**src/rtl/snn_io_pkg.sv**
```systemverilog
// Shared constants for the SNN pad bridge: register word offsets, ID fields,
// reset values and the bus handshake state type.
package snn_io_pkg;

    // Register word index, taken from byte address bits [4:2]
    localparam logic [2:0] OFS_OUT      = 3'd0;
    localparam logic [2:0] OFS_OEB      = 3'd1;
    localparam logic [2:0] OFS_IN       = 3'd2;
    localparam logic [2:0] OFS_IRQ_MASK = 3'd3;
    localparam logic [2:0] OFS_IRQ_STAT = 3'd4;
    localparam logic [2:0] OFS_RISE_EN  = 3'd5;
    localparam logic [2:0] OFS_FALL_EN  = 3'd6;
    localparam logic [2:0] OFS_ID       = 3'd7;

    // ID register fields
    localparam logic [7:0] ID_MAGIC   = 8'h5B;
    localparam logic [7:0] ID_VERSION = 8'h01;

    // All pads come up as inputs (output-enable is active-low)
    localparam logic [31:0] OEB_RESET = 32'hFFFF_FFFF;

    // Bus handshake: idle, or presenting the single-cycle acknowledge
    typedef enum logic {
        BUS_IDLE = 1'b0,
        BUS_ACK  = 1'b1
    } bus_state_e;

endpackage

```
**src/rtl/snn_io_edge_sync.sv**
```systemverilog
// Per-pad two-flop synchroniser with a history flop and edge detection.
// Flops reset to 0, so a pad already high at reset release looks like a rise.
module snn_io_edge_sync #(
    parameter int unsigned N_IO = 16
) (
    input  logic            clk_i,
    input  logic            rst_ni,
    input  logic [N_IO-1:0] pad_i,
    input  logic [N_IO-1:0] rise_en_i,
    input  logic [N_IO-1:0] fall_en_i,
    output logic [N_IO-1:0] sync_o,
    output logic [N_IO-1:0] edge_o
);

    logic [N_IO-1:0] s1_q, s2_q, s3_q;

    // Shift asynchronous pad values through s1 -> s2, keep previous s2 in s3
    always_ff @(posedge clk_i or negedge rst_ni) begin
        if (!rst_ni) begin
            s1_q <= '0;
            s2_q <= '0;
            s3_q <= '0;
        end else begin
            s1_q <= pad_i;
            s2_q <= s1_q;
            s3_q <= s2_q;
        end
    end

    assign sync_o = s2_q;
    assign edge_o = (s2_q & ~s3_q & rise_en_i) | (~s2_q & s3_q & fall_en_i);

endmodule

```
**src/rtl/snn_io_bridge.sv**
```systemverilog
// Wishbone-slave GPIO/IRQ bridge: pad output/enable registers, synchronised
// input readback and edge interrupts folded onto N_IRQ level outputs.
module snn_io_bridge
    import snn_io_pkg::*;
#(
    parameter int unsigned N_IO      = 16,
    parameter int unsigned N_IRQ     = 3,
    parameter logic [31:0] BASE_ADDR = 32'h3000_0100,
    parameter logic [31:0] ADDR_MASK = 32'hFFFF_FFE0
) (
    input  logic             wb_clk_i,
    input  logic             wb_rst_ni,
    input  logic             wbs_cyc_i,
    input  logic             wbs_stb_i,
    input  logic             wbs_we_i,
    input  logic [3:0]       wbs_sel_i,
    input  logic [31:0]      wbs_adr_i,
    input  logic [31:0]      wbs_dat_i,
    output logic             wbs_ack_o,
    output logic [31:0]      wbs_dat_o,
    input  logic [N_IO-1:0]  io_in,
    output logic [N_IO-1:0]  io_out,
    output logic [N_IO-1:0]  io_oeb,
    output logic [N_IRQ-1:0] irq
);

    bus_state_e state_q, state_d;
    logic       req, in_win, wr_hit, rd_hit;
    logic [2:0] word_sel;

    logic [N_IO-1:0] lane_mask, wdata;
    logic [N_IO-1:0] out_q, out_d, oeb_q, oeb_d, mask_q, mask_d;
    logic [N_IO-1:0] stat_q, stat_d, rise_q, rise_d, fall_q, fall_d;
    logic [N_IO-1:0] pad_sync, pad_event;
    logic [31:0]     dat_q, dat_d, rd_word;
    logic [N_IRQ-1:0] irq_q, irq_d;
    logic [N_IRQ-1:0][N_IO-1:0] fold_terms;
    logic            unused_bus_bits;

    // Bus lanes above N_IO carry nothing for this block
    assign unused_bus_bits = ^{wbs_dat_i, wbs_sel_i};

    // A new request is only accepted while ack is low
    assign req      = wbs_cyc_i & wbs_stb_i & ~wbs_ack_o;
    assign in_win   = (wbs_adr_i & ADDR_MASK) == BASE_ADDR;
    assign wr_hit   = req & wbs_we_i & in_win;
    assign rd_hit   = req & ~wbs_we_i & in_win;
    assign word_sel = wbs_adr_i[4:2];
    assign wdata    = wbs_dat_i[N_IO-1:0];

    for (genvar gi = 0; gi < N_IO; gi++) begin : g_lane
        assign lane_mask[gi] = wbs_sel_i[gi/8];
    end

    snn_io_edge_sync #(.N_IO(N_IO)) u_edge_sync (
        .clk_i     (wb_clk_i),
        .rst_ni    (wb_rst_ni),
        .pad_i     (io_in),
        .rise_en_i (rise_q),
        .fall_en_i (fall_q),
        .sync_o    (pad_sync),
        .edge_o    (pad_event)
    );

    // Handshake state register
    always_ff @(posedge wb_clk_i or negedge wb_rst_ni) begin
        if (!wb_rst_ni) state_q <= BUS_IDLE;
        else            state_q <= state_d;
    end

    // Handshake next state: ack for exactly one cycle after a request
    always_comb begin
        state_d = state_q;
        case (state_q)
            BUS_IDLE: if (req) state_d = BUS_ACK;
            BUS_ACK:  state_d = BUS_IDLE;
            default:  state_d = BUS_IDLE;
        endcase
    end

    // Handshake outputs: read data travels with ack and is zero otherwise
    always_comb begin
        wbs_ack_o = (state_q == BUS_ACK);
        wbs_dat_o = dat_q;
    end

    // Register writes with byte-lane gating; new edges win over a W1C clear
    always_comb begin
        out_d  = out_q;
        oeb_d  = oeb_q;
        mask_d = mask_q;
        rise_d = rise_q;
        fall_d = fall_q;
        stat_d = stat_q;
        if (wr_hit) begin
            case (word_sel)
                OFS_OUT:      out_d  = (out_q  & ~lane_mask) | (wdata & lane_mask);
                OFS_OEB:      oeb_d  = (oeb_q  & ~lane_mask) | (wdata & lane_mask);
                OFS_IRQ_MASK: mask_d = (mask_q & ~lane_mask) | (wdata & lane_mask);
                OFS_RISE_EN:  rise_d = (rise_q & ~lane_mask) | (wdata & lane_mask);
                OFS_FALL_EN:  fall_d = (fall_q & ~lane_mask) | (wdata & lane_mask);
                OFS_IRQ_STAT: stat_d = stat_q & ~(wdata & lane_mask);
                default:      ;
            endcase
        end
        stat_d = stat_d | pad_event;
    end

    // Read mux, zero-extended to the bus width
    always_comb begin
        rd_word = '0;
        case (word_sel)
            OFS_OUT:      rd_word = 32'(out_q);
            OFS_OEB:      rd_word = 32'(oeb_q);
            OFS_IN:       rd_word = 32'(pad_sync);
            OFS_IRQ_MASK: rd_word = 32'(mask_q);
            OFS_IRQ_STAT: rd_word = 32'(stat_q);
            OFS_RISE_EN:  rd_word = 32'(rise_q);
            OFS_FALL_EN:  rd_word = 32'(fall_q);
            OFS_ID:       rd_word = {ID_MAGIC, 8'(N_IRQ), 8'(N_IO), ID_VERSION};
        endcase
        dat_d = rd_hit ? rd_word : '0;
    end

    // Pad p contributes to irq line p mod N_IRQ
    for (genvar gk = 0; gk < N_IRQ; gk++) begin : g_irq
        for (genvar gi = 0; gi < N_IO; gi++) begin : g_pad
            if ((gi % N_IRQ) == gk) begin : g_hit
                assign fold_terms[gk][gi] = stat_q[gi] & mask_q[gi];
            end else begin : g_miss
                assign fold_terms[gk][gi] = 1'b0;
            end
        end
        assign irq_d[gk] = |fold_terms[gk];
    end

    // Register file, read data and folded irq state
    always_ff @(posedge wb_clk_i or negedge wb_rst_ni) begin
        if (!wb_rst_ni) begin
            out_q  <= '0;
            oeb_q  <= OEB_RESET[N_IO-1:0];
            mask_q <= '0;
            stat_q <= '0;
            rise_q <= '0;
            fall_q <= '0;
            dat_q  <= '0;
            irq_q  <= '0;
        end else begin
            out_q  <= out_d;
            oeb_q  <= oeb_d;
            mask_q <= mask_d;
            stat_q <= stat_d;
            rise_q <= rise_d;
            fall_q <= fall_d;
            dat_q  <= dat_d;
            irq_q  <= irq_d;
        end
    end

    assign io_out = out_q;
    assign io_oeb = oeb_q;
    assign irq    = irq_q;

endmodule

```
**config.mk**
```make
export PLATFORM = asap7
export DESIGN_NAME = snn_io_bridge
export DESIGN_NICKNAME = d
export VERILOG_FILES = /design/src/rtl/snn_io_pkg.sv /design/src/rtl/snn_io_edge_sync.sv /design/src/rtl/snn_io_bridge.sv
export SDC_FILE = /design/constraint.sdc
export NUM_CORES = 1
export LEC_CHECK = 0
export ABC_AREA = 0
export BUFFER_PORTS_ARGS = -buffer_cell BUFx2_ASAP7_75t_R
export CAP_MARGIN = 20
export CORE_MARGIN = 2
export CORE_UTILIZATION = 35
export CORNER = BC
export CTS_CLUSTER_DIAMETER = 8
export DETAILED_ROUTE_END_ITERATION = 12
export GPL_TIMING_DRIVEN = 0
export PLACE_DENSITY = 0.57
export SYNTH_ARGS = -nofsm -noshare
export SYNTH_HDL_FRONTEND = slang
export SYNTH_SLANG_ARGS = --single-unit
```
**constraint.sdc**
```tcl
# times in ps, capacitances in fF
create_clock -name wb_clk_i -period 190 [get_ports wb_clk_i]
set_input_delay 38 -clock wb_clk_i [delete_from_list [all_inputs] [get_ports wb_clk_i]]
set_output_delay 38 -clock wb_clk_i [all_outputs]
set_load 5 [all_outputs]
```
==> results of run 1 <==
[synth_stat cells (2+ instances only)]
master	instances	area share (%)
AND3x1	5	0.37
OR2x2	2	0.15
AND2x2	9	0.67
OAI22x1	10	1.2
OR5x1	2	0.20
BUFx2	51	3.2
AOI21x1	88	8.7
AND4x1	97	8.4
NAND3x1	7	0.95
AO221x1	7	0.87
NAND3x2	3	0.74
OA222x2	12	1.8
OR4x1	5	0.43
OAI21x1	17	1.7
BUFx6f	2	0.25
OR3x1	29	2.2
AOI221x1	3	0.52
OA22x2	17	2.1
OA211x2	6	0.59
NOR2x1	7	0.52
AO21x1	12	0.89
NAND2x1	28	2.1
OA21x2	25	2.2
BUFx4f	5	0.50
AND5x2	2	0.50
DFFASRHQNx1	165	53
INVx1	118	4.4
[cells by family (layout without fill, tap and decap cells)]
kind of cell	Yosys count	after routing	synth area share, %
simple gates	199	199	17.7
compound gates	198	198	20.7
other cells	2	174	0.0743
flops	165	165	53.1
buf+inv	177	422	8.36
[final timing paths]
kind	from	endpoint	slack [ps]	depth (start not counted)
max	wbs_ack_o$_DFF_PN0_	fall_q[3]$_DFFE_PN0P_	-5	6
min reg2reg	u_edge_sync.s1_q[4]$_DFF_PN0_	u_edge_sync.sync_o[4]$_DFF_PN0_	26	1
max in group asynchronous	wb_rst_ni	io_oeb[8]$_DFFE_PN1P_	55	5
max reg2reg	wbs_ack_o$_DFF_PN0_	fall_q[3]$_DFFE_PN0P_	-5	6
min	wbs_cyc_i	wbs_ack_o$_DFF_PN0_	3	3
min in group asynchronous	wb_rst_ni	io_oeb[4]$_DFFE_PN1P_	8	4
[per-layer routing]
layer | wire, um | share of wire, % | global-route usage [%] | up-vias
M1 | - | - | - | 3231
M2 | 1370 | 38 | 19.7 | 5268
M3 | 1680 | 46 | 16.2 | 718
M4 | 438 | 12 | 3.76 | 115
M5 | 128 | 3.5 | 2.29 | 0
M6 | 0 | 0 | 0 | 0
M7 | 0 | 0 | 0 | -
[cell type report]
type / count / area [um^2]
Fill cell: 1764 / 178
Sequential cell: 165 / 62.5
Multi-Input combinational cell: 397 / 46.2
Timing Repair Buffer: 214 / 17.0
Tie cell: 174 / 7.61
Inverter: 118 / 5.18
Buffer: 59 / 5.10
Clock buffer: 25 / 4.43
Tap cell: 134 / 3.91
Clock inverter: 6 / 0.510
[stage by stage]
stage	utilization [%]	instance area, um^2	hold WS, ps	setup slack [ps]	std cells
after floorplan	-	126	12.2	-6.36	913
after global placement	42.3	140	30.9	-167	1174
after detailed placement	42.5	140	31.3	-32.9	1176
after CTS	45.7	151	0.739	-1.65	1277
after global routing	46.2	152	0.472	-7.03	1292
final	46.2	152	3.04	-5.13	1292
[worst max-delay path, cell delays in order (launching register included)]
cell and delay (ps):
DFFASRHQNx1 45, AND3x4 23, AND2x4 14, AND5x2 32, BUFx6f 21, NAND3x2 17, AOI21x1 15
[placed cells by master (no fill, tap or decap), drive strengths merged, types with 5 or more instances in the layout]
master,synthesis,routed
AND2,9,9
AND3,6,6
AND4,97,97
AO21,12,12
AO221,7,7
AOI21,88,88
BUF,59,298
DFFASRHQN,165,165
INV,118,124
NAND2,28,28
NAND3,10,10
NOR2,7,7
OA21,25,25
OA211,6,6
OA22,17,17
OA222,12,12
OAI21,17,17
OAI22,10,10
OR3,29,29
OR4,5,5
TIEHI,1,165
TIELO,1,9
[power by group through the flow]
stage,Combinational (mW),Sequential (mW),Clock [mW]
floorplan,0.177,1.10,0
global placement,0.264,1.12,0
detailed placement,0.272,1.11,0
CTS,0.303,1.08,1.18
global route,0.321,1.08,1.22
finish,0.307,1.08,1.17
[repair_timing]
item / 4_1_cts / 5_1_grt
pin swaps: 6 / 34
cloned: 1 / 0
setup endpoints to repair: 103 / 84
hold buffers: 65 / 3
endpoints found under the hold margin: 55 / 3
gates resized for setup: 19 / 17
setup buffers: 4 / 12
==> metrics, run 1 <==
worst vdd ir=6.63 mV; site row count=67; sw power=705 uW; RSZ-0062 raised after global routing=yes; crit-path max FO=8; Cell Pwr Density=16800 mW/mm^2; failing checks=setup timing; first-pass GRT wire length=5.16 mm; starting density of the core=35.6%; Routed WL=3.62 mm; Comb power frac=12.0%; Least-Margin Pin Slew=183 ps; Synth Warn #=1; worst min path class=input pin to flip-flop; Power, Total=2.56 mW; final antenna-violating net count=0; DR iter-0 viols=267; number of global-route vias before repair=8092; FF+latch count, synth=165; Worst EP arrival=244 ps; Top FF cell, synth=DFFASRHQNx1; worst setup margin=-5.13 ps; relative slew slack=42.9%; gr usage total=8.55%; Mapped Cells=741; DR WL/cell=2.80 um; Synth cell types=34; outcome=finished, violations left; DIE AREA=499 um^2; fin. max-slew vios=0; Residual DRC=0; TritonCTS clock tree=done; Detailed Place HPWL=2.59 mm; gr ovfl total=0; final-report setup violation count=28; Final TNS setup=-47.0 ps; Period Utilization, post-route=103%; fin nets=1235; WS Path Type=flip-flop to flip-flop; drt first pass iters=4; max reg flops=17; worst skew pair latency=66 ps; IO Port Bufs=127; Max Cap Violations=0; Avg Cell Area, Syn=0.159 um^2; CTS Root Buffer Type=BUFx4; part of the power in registers=42.4%; routability congestion estimate=0.586; Net Sw Frac=27.6%; min cycle time layout=195 ps; layout cell share with drive strength beyond 1=33.7%; Crit. End Element=flip-flop; fmax=5120 MHz; Core ar.=330 um^2; Via-to-Cell Ratio=7.22; ys async rst share=100%; htree depth=4; Num Clock Sinks=165; Seq/Total Area, Yosys=53.1%; CTS Buffer Depth=2; DR vias=9332; CP Launch Type=flip-flop; total CTS buffers=17; Internal Pwr Total=1.85 mW; worst endpoint required time=239 ps; Layout area overhead=29.6%; ant diodes=0; Ports=157; mapped cell area=118 um^2; final hold vios=0; largest net degree at the start of global routing=73; Die Y=22.3 um; leakage=83.4 nW; Clock Skew=4.91 ps; die width=22.3 um; clock power share=45.6%; Reg clk slew, reported paths=13 ps
No activity file was read; power rests on OpenSTA's default activity.
==> inputs of run 2 (changes only) <==
--- a/config.mk
+++ b/config.mk
@@ -6,7 +6,7 @@
 export NUM_CORES = 1
 export LEC_CHECK = 0
 export ABC_AREA = 0
-export BUFFER_PORTS_ARGS = -buffer_cell BUFx2_ASAP7_75t_R
+export BUFFER_PORTS_ARGS = -buffer_cell BUFx3_ASAP7_75t_R
 export CAP_MARGIN = 20
 export CORE_MARGIN = 2
 export CORE_UTILIZATION = 35
==> run 2 against run 1 <==
Net effect:
- via count up 0.38%
- register-to-register slack about the same
- final cell count down 0.39%
- the run still ends with setup timing unresolved
- highest routed layer unchanged
- clock-buffer cell count decreased by 2
- largest cell class unchanged
==> metrics, run 2 (synthesis gave the netlist of run 1 again) <==
relative slew slack=58.7% (+16 points); WS Path Type=flip-flop to flip-flop; site row count=67 (unchanged); critical path's slowest cell=DFFASRHQNx1; Comb power frac=12.5% (+0.5 points); CP Launch Type=flip-flop; TritonCTS clock tree=done; Worst Min Path Start=wbs_cyc_i; htree depth=4 (unchanged); Final TNS setup=-20.6 ps (+26.4 ps); Core ar.=330 um^2 (unchanged); Die Y=22.3 um (unchanged); gr ovfl total=0 (unchanged); CTS Buffer Depth=2 (unchanged); min cycle time layout=194 ps (-1.28 ps); number of global-route vias before repair=8123 (+0.38%); Layout area overhead=30.6%; worst vdd ir=7.39 mV (+11%); worst reg2reg path depth=6 (unchanged); fin. max-slew vios=0 (unchanged); die width=22.3 um (unchanged); worst min path class=input pin to flip-flop; fin nets=1231 (-0.32%); layout cell share with drive strength beyond 1=33.4% (-0.29 points); Final Hold Slack=4.06 ps (+1.02 ps); Period Utilization, post-route=102% (-0.67 points); worst skew pair latency=64 ps (-3 ps); Worst EP arrival=241 ps (-3 ps); Net Sw Frac=27.5% (-0.083 points); Least-Margin Pin Slew=132 ps (-50.5 ps); R2R setup slack=-4 ps (about the same); IO Port Bufs=127 (unchanged); Hold EP=wbs_ack_o$_DFF_PN0_; outcome=finished, violations left; Cell Pwr Density=16600 mW/mm^2 (-1.1%); Residual DRC=0 (unchanged); WP buf/inv=1 (unchanged); Layout Utilization=46.6% (+0.37 points); setup slack at placement=-31.5 ps (+1.35 ps); Crit. End Element=flip-flop; Routed WL=3.67 mm (+1.6%); starting density of the core=35.6% (unchanged); routability congestion estimate=0.587 (+0.22%); Top Family by Delay on Critical Path=simple AND/OR/NAND/NOR gates; Clock Skew=3.73 ps (-1.18 ps); RSZ-0062 raised after global routing=yes; Max Cap Violations=0 (unchanged); Reg clk slew, reported paths=13 ps (about the same); total CTS buffers=17 (unchanged); clock power share=45.0% (-0.6 points); commonest cells after routing, fill and taps aside=165 x DFFASRHQNx1, 165 x TIEHIx1, 143 x BUFx3; max reg flops=17 (unchanged); CTS Root Buffer Type=BUFx4; DR iter-0 viols=222 (-17%); worst setup margin=-3.85 ps (+1.28 ps); Internal Pwr Total=1.85 mW (-0.14%); Detailed Place HPWL=2.59 mm (+0.27%); Crit. path cell count=6 (unchanged); first-pass GRT wire length=5.21 mm (+0.89%); final antenna-violating net count=0 (unchanged); ant diodes=0 (unchanged); DR vias=9367 (+0.38%); DR WL/cell=2.85 um (+2.0%); hold path cells=3 (unchanged); CP Cell Sequence=AND3x4 > AND2x4 > AND5x2 > BUFx6f > NAND3x2 > AOI21x1; leakage=86.2 nW (+3.5%); part of the power in registers=42.5% (about the same); Via-to-Cell Ratio=7.28 (+0.77%); DIE AREA=499 um^2 (unchanged); Num Clock Sinks=165 (unchanged); drt first pass iters=4 (unchanged); Ports=157 (unchanged); gr usage total=8.63% (+0.080 points); worst endpoint required time=237 ps (-2 ps); R2R Path End=io_oeb[13]$_DFFE_PN1P_; RR Startpoint=wbs_ack_o$_DFF_PN0_; crit-path max FO=8 (unchanged); final hold vios=0 (unchanged); largest net degree at the start of global routing=72 (-1.4%); failing checks=setup timing; final-report setup violation count=18 (-36%); sw power=701 uW (-0.56%); fmax=5160 MHz (+0.66%); slowest stage delay, CP=45 ps (about the same)
## run 2: cell types whose count changed in the layout (fill, tap and decap cells not counted), sizes merged
cell / change
INV: +1
BUF: -6
## run 2: area by class of cell
class                           instances  area, um^2
Fill cell                            1755         176
Sequential cell                       165        62.5
Multi-Input combinational cell        397        46.2
Timing Repair Buffer                  210        18.3
Tie cell                              174        7.61
Inverter                              118        5.18
Buffer                                 59        5.13
Clock buffer                           23        4.29
Tap cell                              134        3.91
Clock inverter                          7       0.554
## run 2: power groups by stage
stage / Combinational [mW] / Clock (mW) / Sequential (mW)
after floorplan: 0.177 / 0 / 1.10
after global placement: 0.276 / 0 / 1.12
after detailed placement: 0.283 / 0 / 1.11
after CTS: 0.315 / 1.16 / 1.08
after global routing: 0.333 / 1.20 / 1.08
final: 0.319 / 1.15 / 1.08
## run 2: through the flow
stage	area (um^2)	cells	total power, mW
3_3_place_gp	141	1174	1.39
5_1_grt	154	1287	2.61
3_5_place_dp	142	1176	1.39
6_report	154	1287	2.55
4_1_cts	153	1276	2.56
2_1_floorplan	126	913	1.28
## run 2: worst max-delay path by stage
stage	from	to	slack, ps
2_1_floorplan	wbs_adr_i[16]	wbs_dat_o[0]$_DFF_PN0_	-6
3_3_place_gp	wb_rst_ni	io_oeb[11]$_DFFE_PN1P_	-74
3_5_place_dp	wbs_adr_i[16]	io_oeb[8]$_DFFE_PN1P_	-32
4_1_cts	wbs_dat_o[28]$_DFF_PN0_	wbs_dat_o[25]	-0.8
5_1_grt	wbs_ack_o$_DFF_PN0_	io_oeb[13]$_DFFE_PN1P_	-9
6_report	wbs_ack_o$_DFF_PN0_	io_oeb[13]$_DFFE_PN1P_	-4
## run 2: per-layer routing
| metal | up-vias | GRT usage [%] | wire (um) |
|---|---|---|---|
| M7 | - | 0 | 0 |
| M6 | 0 | 0 | 0 |
| M5 | 0 | 2.18 | 127 |
| M4 | 112 | 4.27 | 463 |
| M3 | 724 | 16.7 | 1720 |
| M2 | 5310 | 19.2 | 1360 |
| M1 | 3221 | - | - |
## run 2: worst register-to-register path, stage delays in order, from the launching register on
cell	delay (ps)
DFFASRHQNx1	45
AND3x4	23
AND2x4	15
AND5x2	33
BUFx6f	24
NAND3x2	22
AOI21x1	17
## run 2: repair_timing
item                                    CTS  global route
hold buffers                             66             2
gates cloned                              1             1
resized for setup                        25             5
setup buffers                             3             8
hold endpoints to repair                 71             2
pin swaps                                 7            65
endpoints found under the setup margin  102            94
